$ cat config.mk
export PLATFORM = ihp-sg13g2
export DESIGN_NAME = sddr_line_buffer
export DESIGN_NICKNAME = d
export VERILOG_FILES = /design/src/rtl/sddr_line_buffer.sv
export SDC_FILE = /design/constraint.sdc
export NUM_CORES = 1
export LEC_CHECK = 0
export ABC_CLOCK_PERIOD_IN_PS = 1900
export CAP_MARGIN = 20
export CORE_ASPECT_RATIO = 1.2
export CORE_UTILIZATION = 35
export CTS_CLUSTER_DIAMETER = 100
export DETAILED_ROUTE_END_ITERATION = 12
export DONT_BUFFER_PORTS = 1
export GPL_TIMING_DRIVEN = 0
export PLACE_DENSITY_LB_ADDON = 0.1
export SLEW_MARGIN = 40
export SYNTH_ARGS = -nofsm -noshare
export SYNTH_HDL_FRONTEND = slang
export SYNTH_SLANG_ARGS = --single-unit
$ cat constraint.sdc
create_clock -name cpu_clock_i -period 1.9 [get_ports cpu_clock_i]
set_input_delay 0.285 -clock cpu_clock_i [delete_from_list [all_inputs] [get_ports cpu_clock_i]]
set_output_delay 0.285 -clock cpu_clock_i [all_outputs]
set_load 0.03 [all_outputs]
$ cat src/rtl/sddr_line_buffer.sv
// sddr_line_buffer: one-line write-back buffer between a 32-bit CPU request
// port and a burst-wide DDR data port. Hits are served from the held line.
// A miss writes back the dirty line, then fills the new one.
// Optional flush support is compiled in by defining SDDR_LINE_BUFFER_FLUSH_EN.
module sddr_line_buffer #(
  parameter int ADDRESS_BITS = 27,
  parameter int LINE_BITS    = 128
) (
  input  logic                    cpu_clock_i,
  input  logic                    reset_i,
`ifdef SDDR_LINE_BUFFER_FLUSH_EN
  input  logic                    flush_i,
  output logic                    flush_done_o,
`endif
  input  logic                    cpu_req_valid_i,
  input  logic [ADDRESS_BITS-1:0] cpu_req_addr_i,
  input  logic                    cpu_req_write_i,
  input  logic [31:0]             cpu_req_wdata_i,
  input  logic [3:0]              cpu_req_be_i,
  output logic                    cpu_req_ready_o,
  output logic                    cpu_rsp_valid_o,
  output logic [31:0]             cpu_rsp_data_o,
  output logic                    data_cmd_valid_o,
  output logic [ADDRESS_BITS-1:0] data_cmd_address_o,
  output logic                    data_cmd_write_o,
  output logic [LINE_BITS-1:0]    data_cmd_data_o,
  input  logic                    data_cmd_ack_i,
  input  logic                    data_rsp_ready_i,
  input  logic [LINE_BITS-1:0]    data_rsp_data_i
);

  localparam int OFF_BITS  = $clog2(LINE_BITS / 8);
  localparam int TAG_BITS  = ADDRESS_BITS - OFF_BITS;
  localparam int WIDX_BITS = OFF_BITS - 2;

  typedef enum logic [1:0] {IDLE, WB_ISSUE, FILL_ISSUE, FILL_WAIT} state_t;

  state_t               state_q, state_d;
  logic [TAG_BITS-1:0]  tag_q;
  logic [TAG_BITS-1:0]  miss_tag_q;
  logic [LINE_BITS-1:0] line_q;
  logic                 valid_q;
  logic                 dirty_q;
  logic                 rsp_valid_q;
  logic [31:0]          rsp_data_q;
  logic                 rsp_hist_q;
`ifdef SDDR_LINE_BUFFER_FLUSH_EN
  logic                 flush_q;
  logic                 flush_done_q;
`endif

  logic [TAG_BITS-1:0]  req_tag;
  logic [WIDX_BITS-1:0] req_widx;
  logic                 hit;
  logic                 miss_start;
  logic                 cmd_acc;
  logic                 rsp_rise;
  logic                 unused_addr_lsb;

  // Extract the 32-bit word at index idx from a line.
  function automatic logic [31:0] read_word(input logic [LINE_BITS-1:0] line,
                                            input logic [WIDX_BITS-1:0] idx);
    return line[32*int'(idx) +: 32];
  endfunction

  // Overwrite only the byte lanes enabled in be within word idx.
  function automatic logic [LINE_BITS-1:0] merge_store(input logic [LINE_BITS-1:0] line,
                                                       input logic [WIDX_BITS-1:0] idx,
                                                       input logic [31:0]          wdata,
                                                       input logic [3:0]           be);
    logic [LINE_BITS-1:0] merged;
    merged = line;
    for (int b = 0; b < 4; b++) begin
      if (be[b]) merged[32*int'(idx) + 8*b +: 8] = wdata[8*b +: 8];
    end
    return merged;
  endfunction

  assign req_tag  = cpu_req_addr_i[ADDRESS_BITS-1:OFF_BITS];
  assign req_widx = cpu_req_addr_i[OFF_BITS-1:2];
  assign hit      = valid_q && (tag_q == req_tag);
  assign cmd_acc  = data_cmd_valid_o && data_cmd_ack_i;
  // Only a fresh low-to-high transition of the response level counts; a level
  // left high by an earlier read is stale.
  assign rsp_rise = data_rsp_ready_i && !rsp_hist_q;
  // Byte-offset bits inside a word are don't-care for word accesses.
  assign unused_addr_lsb = ^cpu_req_addr_i[1:0];

`ifdef SDDR_LINE_BUFFER_FLUSH_EN
  assign miss_start   = (state_q == IDLE) && cpu_req_valid_i && !hit && !flush_i;
  assign flush_done_o = flush_done_q;
`else
  assign miss_start   = (state_q == IDLE) && cpu_req_valid_i && !hit;
`endif

  assign cpu_rsp_valid_o = rsp_valid_q;
  assign cpu_rsp_data_o  = rsp_data_q;

  // State register.
  always_ff @(posedge cpu_clock_i) begin
    if (reset_i) state_q <= IDLE;
    else         state_q <= state_d;
  end

  // Next-state logic: miss handling, write-back, fill issue and fill wait.
  always_comb begin
    state_d = state_q;
    unique case (state_q)
      IDLE: begin
`ifdef SDDR_LINE_BUFFER_FLUSH_EN
        if (flush_i && valid_q && dirty_q) state_d = WB_ISSUE;
`endif
        if (miss_start) state_d = (valid_q && dirty_q) ? WB_ISSUE : FILL_ISSUE;
      end
      WB_ISSUE: begin
        if (cmd_acc) begin
          state_d = FILL_ISSUE;
`ifdef SDDR_LINE_BUFFER_FLUSH_EN
          if (flush_q) state_d = IDLE;
`endif
        end
      end
      FILL_ISSUE: if (cmd_acc) state_d = FILL_WAIT;
      FILL_WAIT:  if (rsp_rise) state_d = IDLE;
      default:    state_d = IDLE;
    endcase
  end

  // Outputs decoded from state; all handshakes are forced low during reset.
  always_comb begin
    cpu_req_ready_o    = 1'b0;
    data_cmd_valid_o   = 1'b0;
    data_cmd_write_o   = 1'b0;
    data_cmd_address_o = '0;
    data_cmd_data_o    = line_q;
    if (!reset_i) begin
      unique case (state_q)
        IDLE: begin
          cpu_req_ready_o = cpu_req_valid_i && hit;
`ifdef SDDR_LINE_BUFFER_FLUSH_EN
          if (flush_i) cpu_req_ready_o = 1'b0;
`endif
        end
        WB_ISSUE: begin
          data_cmd_valid_o   = 1'b1;
          data_cmd_write_o   = 1'b1;
          data_cmd_address_o = {tag_q, {OFF_BITS{1'b0}}};
        end
        FILL_ISSUE: begin
          data_cmd_valid_o   = 1'b1;
          data_cmd_address_o = {miss_tag_q, {OFF_BITS{1'b0}}};
        end
        default: ;
      endcase
    end
  end

  // Line storage, tag/valid/dirty bookkeeping and the CPU response register.
  always_ff @(posedge cpu_clock_i) begin
    if (reset_i) begin
      valid_q      <= 1'b0;
      dirty_q      <= 1'b0;
      rsp_valid_q  <= 1'b0;
      rsp_data_q   <= '0;
      rsp_hist_q   <= 1'b1;
`ifdef SDDR_LINE_BUFFER_FLUSH_EN
      flush_q      <= 1'b0;
      flush_done_q <= 1'b0;
`endif
    end else begin
      rsp_hist_q  <= data_rsp_ready_i;
      rsp_valid_q <= cpu_req_ready_o;
      if (cpu_req_ready_o) begin
        if (cpu_req_write_i) begin
          line_q     <= merge_store(line_q, req_widx, cpu_req_wdata_i, cpu_req_be_i);
          dirty_q    <= 1'b1;
          rsp_data_q <= '0;
        end else begin
          rsp_data_q <= read_word(line_q, req_widx);
        end
      end
      // The fill address is latched so the command payload cannot move.
      if (miss_start) miss_tag_q <= req_tag;
      if ((state_q == WB_ISSUE) && cmd_acc) dirty_q <= 1'b0;
      if ((state_q == FILL_WAIT) && rsp_rise) begin
        line_q  <= data_rsp_data_i;
        tag_q   <= miss_tag_q;
        valid_q <= 1'b1;
        dirty_q <= 1'b0;
      end
`ifdef SDDR_LINE_BUFFER_FLUSH_EN
      flush_done_q <= 1'b0;
      if ((state_q == IDLE) && flush_i) begin
        if (valid_q && dirty_q) begin
          flush_q <= 1'b1;
        end else begin
          valid_q      <= 1'b0;
          flush_done_q <= 1'b1;
        end
      end
      if ((state_q == WB_ISSUE) && cmd_acc && flush_q) begin
        flush_q      <= 1'b0;
        valid_q      <= 1'b0;
        flush_done_q <= 1'b1;
      end
`endif
    end
  end

endmodule

# Word-level counts from Yosys, hierarchy flattened

Index checks and enable logic that the tools add are counted.

Register bits after elaboration: 212
Bits in latches: 0
RAM bits: 0
Memory bits (read-only): 0
Bits of input ports: 197
Output and inout bits: 191
Memories: 0

$add $sub $neg: 7
Multipliers: 0
Divide/modulo/power cells: 0
$lt $le $gt $ge: 0
Equal/unequal tests: 8
Shifts and indexed selects: 9
Multiplexer cells: 35
Bitwise operators: 1
Reductions and logical operators: 21

Operator list:

| operator                                                | count |
|---|---|
| two-way mux 128 bit                                     | 16 |
| bitwise mux 128 bit                                     | 4 |
| variable shift 8 x 33 -> 128 bit (first input constant) | 4 |
| variable part select 8 x 33 -> 128 bit                  | 4 |
| variable part select 128 x 8 -> 32 bit                  | 1 |
| negator 8 -> 33 bit                                     | 3 |
| case mux 27 bit (2 select lines)                        | 1 |
| negator 7 -> 33 bit                                     | 1 |
| two-way mux 32 bit                                      | 1 |
| two-way mux 27 bit                                      | 1 |
| equality test 23 bit                                    | 1 |
| adder 7 x 5 -> 8 bit (second input constant)            | 2 |
| two-way mux 2 bit                                       | 5 |
| logical AND 1 bit                                       | 9 |
| adder 7 x 4 -> 8 bit (second input constant)            | 1 |
| inequality test 2 bit (second input constant)           | 4 |
| case mux 2 bit (4 select lines)                         | 1 |
| two-way mux 1 bit                                       | 6 |
| AND reduction 2 bit                                     | 3 |
| equality test 2 bit (second input constant)             | 2 |
| AND reduction 4 bit                                     | 1 |
| nonzero test 2 bit                                      | 2 |
| AND reduction 3 bit                                     | 1 |
| OR reduction 3 bit                                      | 1 |
| 5 further kinds                                         | 6 |

# Longest topological paths before layout

Gate-level depths: netlist (run 1).

Word-level depth: 22
Gate-level depth with buffers: 10
Mapped depth without buffers: 7

# Worst setup path before layout (run 1)

No wires, ideal clock.

Path type: input to register
Start point: input cpu_req_addr_i[8]
End point: register line_q[40] (netlist: data_cmd_data_o[40])
Library setup time: 138 ps
Arrival time: 1346 ps
Data required time: 1762 ps
Slack: 416 ps
Stages: 9
Path through: nand2b_1 > nand4_1 > or4_1 > buf_4 > buf_16 > nor4_2 > buf_8 > nor2_2 > a221oi_1

Cells in the longest elaborated chain, start to end: 7

Ends and longest elaborated chain:

| what                                 | line | source |
|---|---|---|
| from (decl)                          | 16   | `input logic [ADDRESS_BITS-1:0] cpu_req_addr_i,` |
| equality test 23 bit                 | 81   | `assign hit = valid_q && (tag_q == req_tag);` |
| logical AND 1 bit                    | 81   |  |
| logical AND 1 bit                    | 139  | `cpu_req_ready_o = cpu_req_valid_i && hit;` |
| two-way mux 1 bit                    | 137  | `unique case (state_q)` |
| two-way mux 1 bit                    | 136  | `if (!reset_i) begin` |
| nonzero test 2 bit (no source line)  | -    |  |
| AND reduction 3 bit (no source line) | -    |  |
| to (signal assigned)                 | 175  | `line_q <= merge_store(line_q, req_widx, cpu_req_wdata_i, cpu_req_be_i);` |
| to (signal assigned)                 | 186  | `line_q <= data_rsp_data_i;` |
| to (decl)                            | 41   | `logic [LINE_BITS-1:0] line_q;` |

Every way passes these cells.
A chain may end at the register's enable or synchronous reset.

# Worst setup path in the final report (run 1)

Start point: register tag_q[12]
End point: register line_q[24] (netlist: data_cmd_data_o[24])

Cells in the longest elaborated chain, start to end: 7

Ends and longest elaborated chain:

| what                                 | line | source |
|---|---|---|
| from (decl)                          | 39   | `logic [TAG_BITS-1:0] tag_q;` |
| from (signal assigned)               | 187  | `tag_q <= miss_tag_q;` |
| equality test 23 bit                 | 81   |  |
| logical AND 1 bit                    | 81   |  |
| logical AND 1 bit                    | 139  |  |
| two-way mux 1 bit                    | 137  |  |
| two-way mux 1 bit                    | 136  |  |
| nonzero test 2 bit (no source line)  | -    |  |
| AND reduction 3 bit (no source line) | -    |  |

Every way passes these cells.

==> results of run 1 <==
cell usage in the layout (no fill, tap or decap), types with 11 or more instances in the layout:
master,synthesis,final
tiehi,1,212
dfrbpq_1,212,209
buf_1,62,135
inv_1,123,117
nor2_1,100,100
nand3_1,97,97
a221oi_1,96,96
mux2_1,69,69
a21oi_1,67,65
buf_2,28,53
nand2_1,43,43
buf_16,2,40
a21o_1,37,37
nor3_1,34,34
buf_4,12,33
buf_8,12,33
nand3b_1,33,33
mux4_1,32,32
a22oi_1,23,23
nor4_2,17,18
xor2_1,16,16
nor2_2,16,16
nand2b_1,11,11
Yosys cell counts:
master | instances | area share
dfrbpq_1 | 212 | 0.49
inv_1 | 123 | 0.031
nor2_1 | 100 | 0.034
nand3_1 | 97 | 0.041
a221oi_1 | 96 | 0.065
mux2_1 | 69 | 0.059
a21oi_1 | 67 | 0.028
buf_1 | 62 | 0.021
nand2_1 | 43 | 0.015
a21o_1 | 37 | 0.022
nor3_1 | 34 | 0.014
nand3b_1 | 33 | 0.020
mux4_1 | 32 | 0.057
buf_2 | 28 | 0.012
a22oi_1 | 23 | 0.012
nor4_2 | 17 | 0.017
nor2_2 | 16 | 0.0081
xor2_1 | 16 | 0.011
buf_4 | 12 | 0.0081
buf_8 | 12 | 0.013
nand2b_1 | 11 | 0.0047
nor2b_1 | 6 | 0.0025
and2_1 | 4 | 0.0017
nand4_1 | 4 | 0.0020
o21ai_1 | 4 | 0.0017
nor4_1 | 3 | 0.0015
or2_1 | 3 | 0.0013
xnor2_1 | 3 | 0.0020
and4_1 | 2 | 0.0014
buf_16 | 2 | 0.0042
inv_4 | 1 | 0.00051
nand2_2 | 1 | 0.00051
nor3_2 | 1 | 0.00076
or4_1 | 1 | 0.00068
tiehi | 1 | 0.00034
tielo | 1 | 0.00034
cell families after synthesis:
| family | after synthesis | share of synthesized area |
|---|---|---|
| muxes | 101 | 0.1155 |
| buffers and inverters | 240 | 0.09033 |
| and+or+nand+nor | 376 | 0.1662 |
| DFF | 212 | 0.4855 |
| xor gates and xnor gates | 19 | 0.01289 |
| AOI/OAI and AO/OA | 227 | 0.1289 |
| other | 2 | 0.0006786 |
power groups by stage:
stage               Sequential (mW)  Clock (mW)  Combinational, mW
floorplan                      6.59           0              0.623
global placement               6.70           0              0.776
detailed placement             6.71           0              0.808
CTS                            6.66        3.76              0.834
global route                   6.69        3.92              0.933
finish                         6.66        3.73              0.853
area by class of cell:
cell class                 count  area, µm²  area share
clock inverter                 1      10.89   0.0004139
timing repair buffer         145       1800     0.06844
inverter                     124      714.9     0.02718
buffer                       116       1344     0.05112
sequential                   212      10390      0.3951
clock buffer                  33       1388     0.05278
tie                          216       1568     0.05961
multi-input combinational    723       9083      0.3454
worst reg2reg max path: stages (launching register included):
cell and delay [ps]:
dfrbpq_1 190, xor2_1 130, nor4_2 210, nand4_1 250, buf_4 150, buf_4 90, nor4_2 170, buf_4 150
buf_8 90, nor2_2 90, a221oi_1 200
timing repair:
item	CTS	global route
setup endpoints to repair	165	199
setup buffers	30	24
pin swaps	62	47
gates resized for setup	89	61
through the flow:
step                total power [mW]  area, µm²  setup WS, ps  utilization
detailed placement             7.517      23610        -614.9       0.3908
global placement               7.479      22940        -79.94       0.3798
global route                   11.54      26300        -128.2       0.4353
CTS                            11.25      25740        -10.32       0.4260
finish                         11.24      26300         26.70       0.4353
floorplan                      7.217      22940         416.4            -
layer usage:
metal   vias up  part of all wire
Metal2     4967              0.49
Metal1     4995                 -
Metal5        -            0.0010
Metal3      322              0.46
Metal4        6             0.049
sequential cells by signal, summed over array words and instances, names as in the netlist:
name,flops
data_cmd_data_o,128
state_q,2
tag_q,23
miss_tag_q,23
valid_q,1
rsp_hist_q,1
cpu_rsp_data_o,32
cpu_rsp_valid_o,1
dirty_q,1
worst paths after layout:
| check | start | end | slack [ps] | cells after the start |
|---|---|---|---|---|
| worst max-delay path | tag_q[12]$_DFFE_PP_ | data_cmd_data_o[24]$_DFFE_PP_ | 30 | 10 |
| worst max register to register | tag_q[12]$_DFFE_PP_ | data_cmd_data_o[24]$_DFFE_PP_ | 30 | 10 |
| worst min-delay path | data_rsp_ready_i | rsp_hist_q$_SDFF_PP1_ | 70 | 1 |
| worst min register to register | dirty_q$_SDFFE_PP0P_ | dirty_q$_SDFFE_PP0P_ | 300 | 2 |
==> impl_metrics.py, run 1 <==
metrics = {
    "outcome": {
        "status": "complete, no violations",
    },
    "pwr": {
        "p_leak_nw": 2276,
        "combPwrFrac": 0.076,
        "swShare": 0.1991,
        "power.switching_mw": 2.238,
        "clockPowerShare": 0.332,
        "peakVddDrop_mv": 18.22,
        "internal-power_mw": 8.997,
        "pwr_density_cell_mw_per_mm2": 427.3,
        "pwr-share-seq": 0.592,
    },
    "sta": {
        "slew_violations": 0,
        "finalCritPeriodShare": 0.9859,
        "fin_skew_ps": 20.62,
        "slew_headroom": 0.8022,
        "rsz0062_at_grt": "true",
        "fmax_mhz": 533.8,
        "hold_ws_ps": 73.65,
        "fanout_violations": 0,
        "fin_crit_ps": 1873,
        "fin_setup_tns_ps": 0,
        "setup_viol": 0,
        "hold_violations": 0,
        "worstMarginPinSlew_ps": 496.1,
    },
    "logic_synthesis": {
        "netlist_area_mm2": 0.02139,
        "synth_seq_area_share": 0.4855,
        "ys_types": 36,
        "yosys_warnings": 1,
        "ys_ff_latch": 212,
        "synthCells": 1177,
        "syn_avg_cell_area_um2": 18.17,
    },
    "global_route": {
        "antenna_found_initial": 0,
        "use_metal2": 0.2697,
        "overflow": 0,
        "grtUsageTotal": 0.1130,
        "grt_busiest_layer": "Metal2",
        "gr-usage-metal3": 0.1843,
        "grtUsagemetal4": 0.007295,
        "grt_pass1_vias": 10570,
        "grt_pass1_wl_um": 96110,
        "grt_max_degree": 9,
    },
    "cts": {
        "clkTransAtPathRegs_ps": 30,
        "cts-root-buf": "buf_8",
        "cts_max_level": 2,
        "cts_sinks": 212,
        "cts_made_buffers": 32,
        "clock_path_buffers": 3,
        "cts_tree": "done",
        "cts-hold-fix-buffers": 0,
        "clk_latency_ps": 330,
    },
    "place": {
        "numPlacedInstances": 1483,
        "portBuffers": 0,
        "gp_congestion": 0.5919,
        "hpwlAfterDp_um": 56600,
    },
    "detailed_routing": {
        "wirelength_um": 70250,
        "metal3_length_um": 32020,
        "dr_total_vias": 10290,
        "route.metal4.wl_um": 3453,
        "ant_nets": 0,
        "drtPass1Iterations": 5,
        "metal2_length_um": 34700,
        "drtIter0Drc": 713,
        "drc_errors": 0,
        "viasPerCell": 6.554,
        "wire_per_inst_um": 44.75,
    },
    "layout": {
        "num_antenna_cells": 0,
        "area_growth_pct": 22.94,
        "drive_gt1_frac": 0.1331,
        "final_cells": 1570,
        "fill_cells": 3703,
        "final_nets": 1767,
    },
    "worst_setup_path": {
        "critPathTopFamily": "simple AND/OR/NAND/NOR gates",
        "timing.critical_path.to_type": "flop",
        "path_common_cell": "buf_4",
        "cp_max_fo": 8,
        "cpPeakStageDelay_ps": 250,
        "crit_required_ps": 2070,
        "critPathSlowestCell": "nand4_1",
        "worstSetupStartpointType": "flop",
        "crit_arrival_ps": 2040,
        "path_buf_inv": 4,
        "worstSetupPathType": "reg -> reg",
        "crit_chain": "xor2_1 -> nor4_2 -> nand4_1 -> buf_4 -> buf_4 -> nor4_2 -> buf_4 -> buf_8 -> nor2_2 -> a221oi_1",
    },
    "floorplanning": {
        "row_count": 71,
        "start_util": 0.3541,
        "io_pins": 388,
        "die-area_mm2": 0.07972,
        "core_mm2": 0.06042,
        "n_tap_cell": 0,
        "die-width_um": 260.7,
        "dieHeight_um": 305.8,
    },
    "flow_run": {
        "drv_cap": 0,
    },
    "worst_hold_path": {
        "hold_path.class": "in -> reg",
    },
}
(Power assumes the default switching activity.)
==> run 2, diff against run 1 <==
--- a/config.mk
+++ b/config.mk
@@ -13,6 +13,7 @@
 export DETAILED_ROUTE_END_ITERATION = 12
 export DONT_BUFFER_PORTS = 1
 export GPL_TIMING_DRIVEN = 0
+export MAX_ROUTING_LAYER = Metal4
 export PLACE_DENSITY_LB_ADDON = 0.1
 export SLEW_MARGIN = 40
 export SYNTH_ARGS = -nofsm -noshare
==> run 2 against run 1 <==
Net effect:
- combinational power rose by 0.7%
- first-iteration DRC count fell by 8.6%
- critical path depth rose by 2
- die area did not move
- worst hold slack improved by 1.7 ps
- utilization rose by 0.13 points
- non-clock buffer count rose by 8
- maximum frequency rose by 0.24%
- critical endpoint is now data_cmd_data_o[82]$_DFFE_PP_
- largest cell class unchanged
==> impl_metrics.py, run 2 (synthesized netlist as in run 1, its figures left out) <==
metrics = {
    "cts": {
        "cts_max_level": 2,
        "cts_made_buffers": 32,
        "cts_sinks": 212,
        "cts-root-buf": "buf_8",
        "clock_path_buffers": 3,
        "clkTransAtPathRegs_ps": 30,
        "clk_latency_ps": 320,
        "cts_tree": "done",
    },
    "floorplanning": {
        "die-width_um": 260.7,
        "n_tap_cell": 0,
        "row_count": 71,
        "start_util": 0.3541,
        "die-area_mm2": 0.07972,
        "dieHeight_um": 305.8,
        "core_mm2": 0.06042,
        "io_pins": 388,
    },
    "worst_setup_path": {
        "worstSetupPathType": "reg -> reg",
        "critPathSlowestCell": "nand4_1",
        "path_common_cell": "buf_16",
        "cpPeakStageDelay_ps": 260,
        "cp_max_fo": 8,
        "worstSetupStartpointType": "flop",
        "crit_chain": "xor2_1 -> nor4_2 -> nand4_1 -> buf_4 -> buf_16 -> buf_16 -> nor4_2 -> buf_8 -> buf_16 -> nor2_2 -> buf_8 -> a221oi_1",
        "crit_arrival_ps": 2040,
        "critPathTopFamily": "simple AND/OR/NAND/NOR gates",
        "timing.critical_path.to_type": "flop",
        "crit_start": "tag_q[17]$_DFFE_PP_",
        "path_buf_inv": 6,
        "reg2reg_from": "tag_q[17]$_DFFE_PP_",
        "crit_required_ps": 2070,
    },
    "sta": {
        "fin_skew_ps": 19.24,
        "finalCritPeriodShare": 0.9835,
        "fin_setup_tns_ps": 0,
        "slew_headroom": 0.8014,
        "fin_crit_ps": 1869,
        "rsz0062_at_grt": "true",
        "slew_violations": 0,
        "setup_viol": 0,
        "hold_ws_ps": 75.33,
        "hold_violations": 0,
        "fmax_mhz": 535.1,
        "worstMarginPinSlew_ps": 498.0,
        "fanout_violations": 0,
    },
    "layout": {
        "area_growth_pct": 23.32,
        "final_cell_mix": "tiehi, dfrbpq_1, buf_1",
        "num_antenna_cells": 0,
        "final_nets": 1775,
        "fill_cells": 3705,
        "drive_gt1_frac": 0.1350,
        "largest_register_ffs": 128,
        "final_common_cell": "tiehi",
    },
    "place": {
        "gp_congestion": 0.7451,
        "hpwlAfterDp_um": 56600,
        "portBuffers": 0,
    },
    "pwr": {
        "power.switching_mw": 2.225,
        "clockPowerShare": 0.331,
        "combPwrFrac": 0.077,
        "swShare": 0.1981,
        "peakVddDrop_mv": 18.02,
        "internal-power_mw": 9.005,
        "p_leak_nw": 2272,
        "pwr-share-seq": 0.593,
        "pwr_density_cell_mw_per_mm2": 425.8,
    },
    "detailed_routing": {
        "dr_total_vias": 10340,
        "drtPass1Iterations": 4,
        "drc_errors": 0,
        "route.metal4.wl_um": 3162,
        "viasPerCell": 6.551,
        "metal2_length_um": 34940,
        "metal3_length_um": 32310,
        "ant_nets": 0,
        "dr.max_layer_used": "Metal4",
        "wire_per_inst_um": 44.62,
        "drtIter0Drc": 652,
        "wirelength_um": 70420,
    },
    "global_route": {
        "grt_max_degree": 9,
        "grt_pass1_wl_um": 96210,
        "grt_pass1_vias": 10660,
        "overflow": 0,
        "antenna_found_initial": 0,
        "grtUsageTotal": 0.1565,
    },
    "worst_hold_path": {
        "hold_path.class": "in -> reg",
        "worstHoldStart": "data_rsp_ready_i",
    },
    "flow_run": {
        "drv_cap": 0,
    },
    "outcome": {
        "status": "complete, no violations",
    },
}
-- run 2: cell count changes in the layout (fill, tap and decap cells not counted), sizes merged --
cell  change
buf       +8
-- run 2: layout make-up --
| class | instances | area (µm²) | area share |
|---|---|---|---|
| clock inverters | 1 | 10.89 | 0.0004127 |
| flip-flops and latches | 212 | 10400 | 0.3943 |
| clock buffers | 33 | 1388 | 0.05262 |
| plain buffers | 116 | 1310 | 0.04966 |
| tie cells | 216 | 1568 | 0.05943 |
| multi-input cells | 723 | 9072 | 0.3439 |
| repair buffers | 153 | 1914 | 0.07256 |
| inverters | 124 | 714.9 | 0.02710 |
-- run 2: power by group through the flow --
| stage | clock network (mW) | registers [mW] | logic (mW) |
|---|---|---|---|
| final | 3.72 | 6.66 | 0.859 |
| after global routing | 3.92 | 6.69 | 0.942 |
| after floorplan | 0 | 6.59 | 0.623 |
| after global placement | 0 | 6.70 | 0.776 |
| after detailed placement | 0 | 6.71 | 0.808 |
| after CTS | 3.76 | 6.66 | 0.834 |
-- run 2: stage by stage --
stage / std cells / power (mW) / setup slack (ps) / util / area, µm²
2_1_floorplan: 1391 / 7.217 / 416.4 / - / 22940
3_3_place_gp: 1391 / 7.479 / -79.94 / 0.3798 / 22940
4_1_cts: 1547 / 11.25 / -10.32 / 0.4260 / 25740
3_5_place_dp: 1483 / 7.517 / -614.9 / 0.3908 / 23610
6_report: 1578 / 11.23 / 31.27 / 0.4366 / 26380
5_1_grt: 1578 / 11.55 / -75.51 / 0.4366 / 26380
-- run 2: what timing repair did --
item | in CTS | in global routing
endpoints found under the setup margin | 165 | 199
resized for setup | 89 | 65
hold buffers | 0 | 0
pin swaps | 62 | 53
setup buffers | 30 | 32
-- run 2: worst reg2reg max path: stages (launching register included) --
cell      delay (ps)
dfrbpq_2         190
xor2_1           130
nor4_2           210
nand4_1          260
buf_4            160
buf_16            80
buf_16            70
nor4_2           170
buf_8            120
buf_16            60
nor2_2            40
buf_8             90
a221oi_1         140
-- run 2: routing by layer --
| layer | global-route usage | vias up |
|---|---|---|
| Metal3 | 0.1842 | 330 |
| Metal1 | - | 5009 |
| Metal2 | 0.2695 | 4999 |
| Metal5 | - | - |
| Metal4 | 0.007948 | 0 |
-- run 2: worst paths after layout --
path,endpoint,slack [ps],cells past startpoint
worst max-delay path,data_cmd_data_o[82]$_DFFE_PP_,30,12
worst min-delay path,rsp_hist_q$_SDFF_PP1_,80,1
worst max register to register,data_cmd_data_o[82]$_DFFE_PP_,30,12
worst min register to register,dirty_q$_SDFFE_PP0P_,300,2
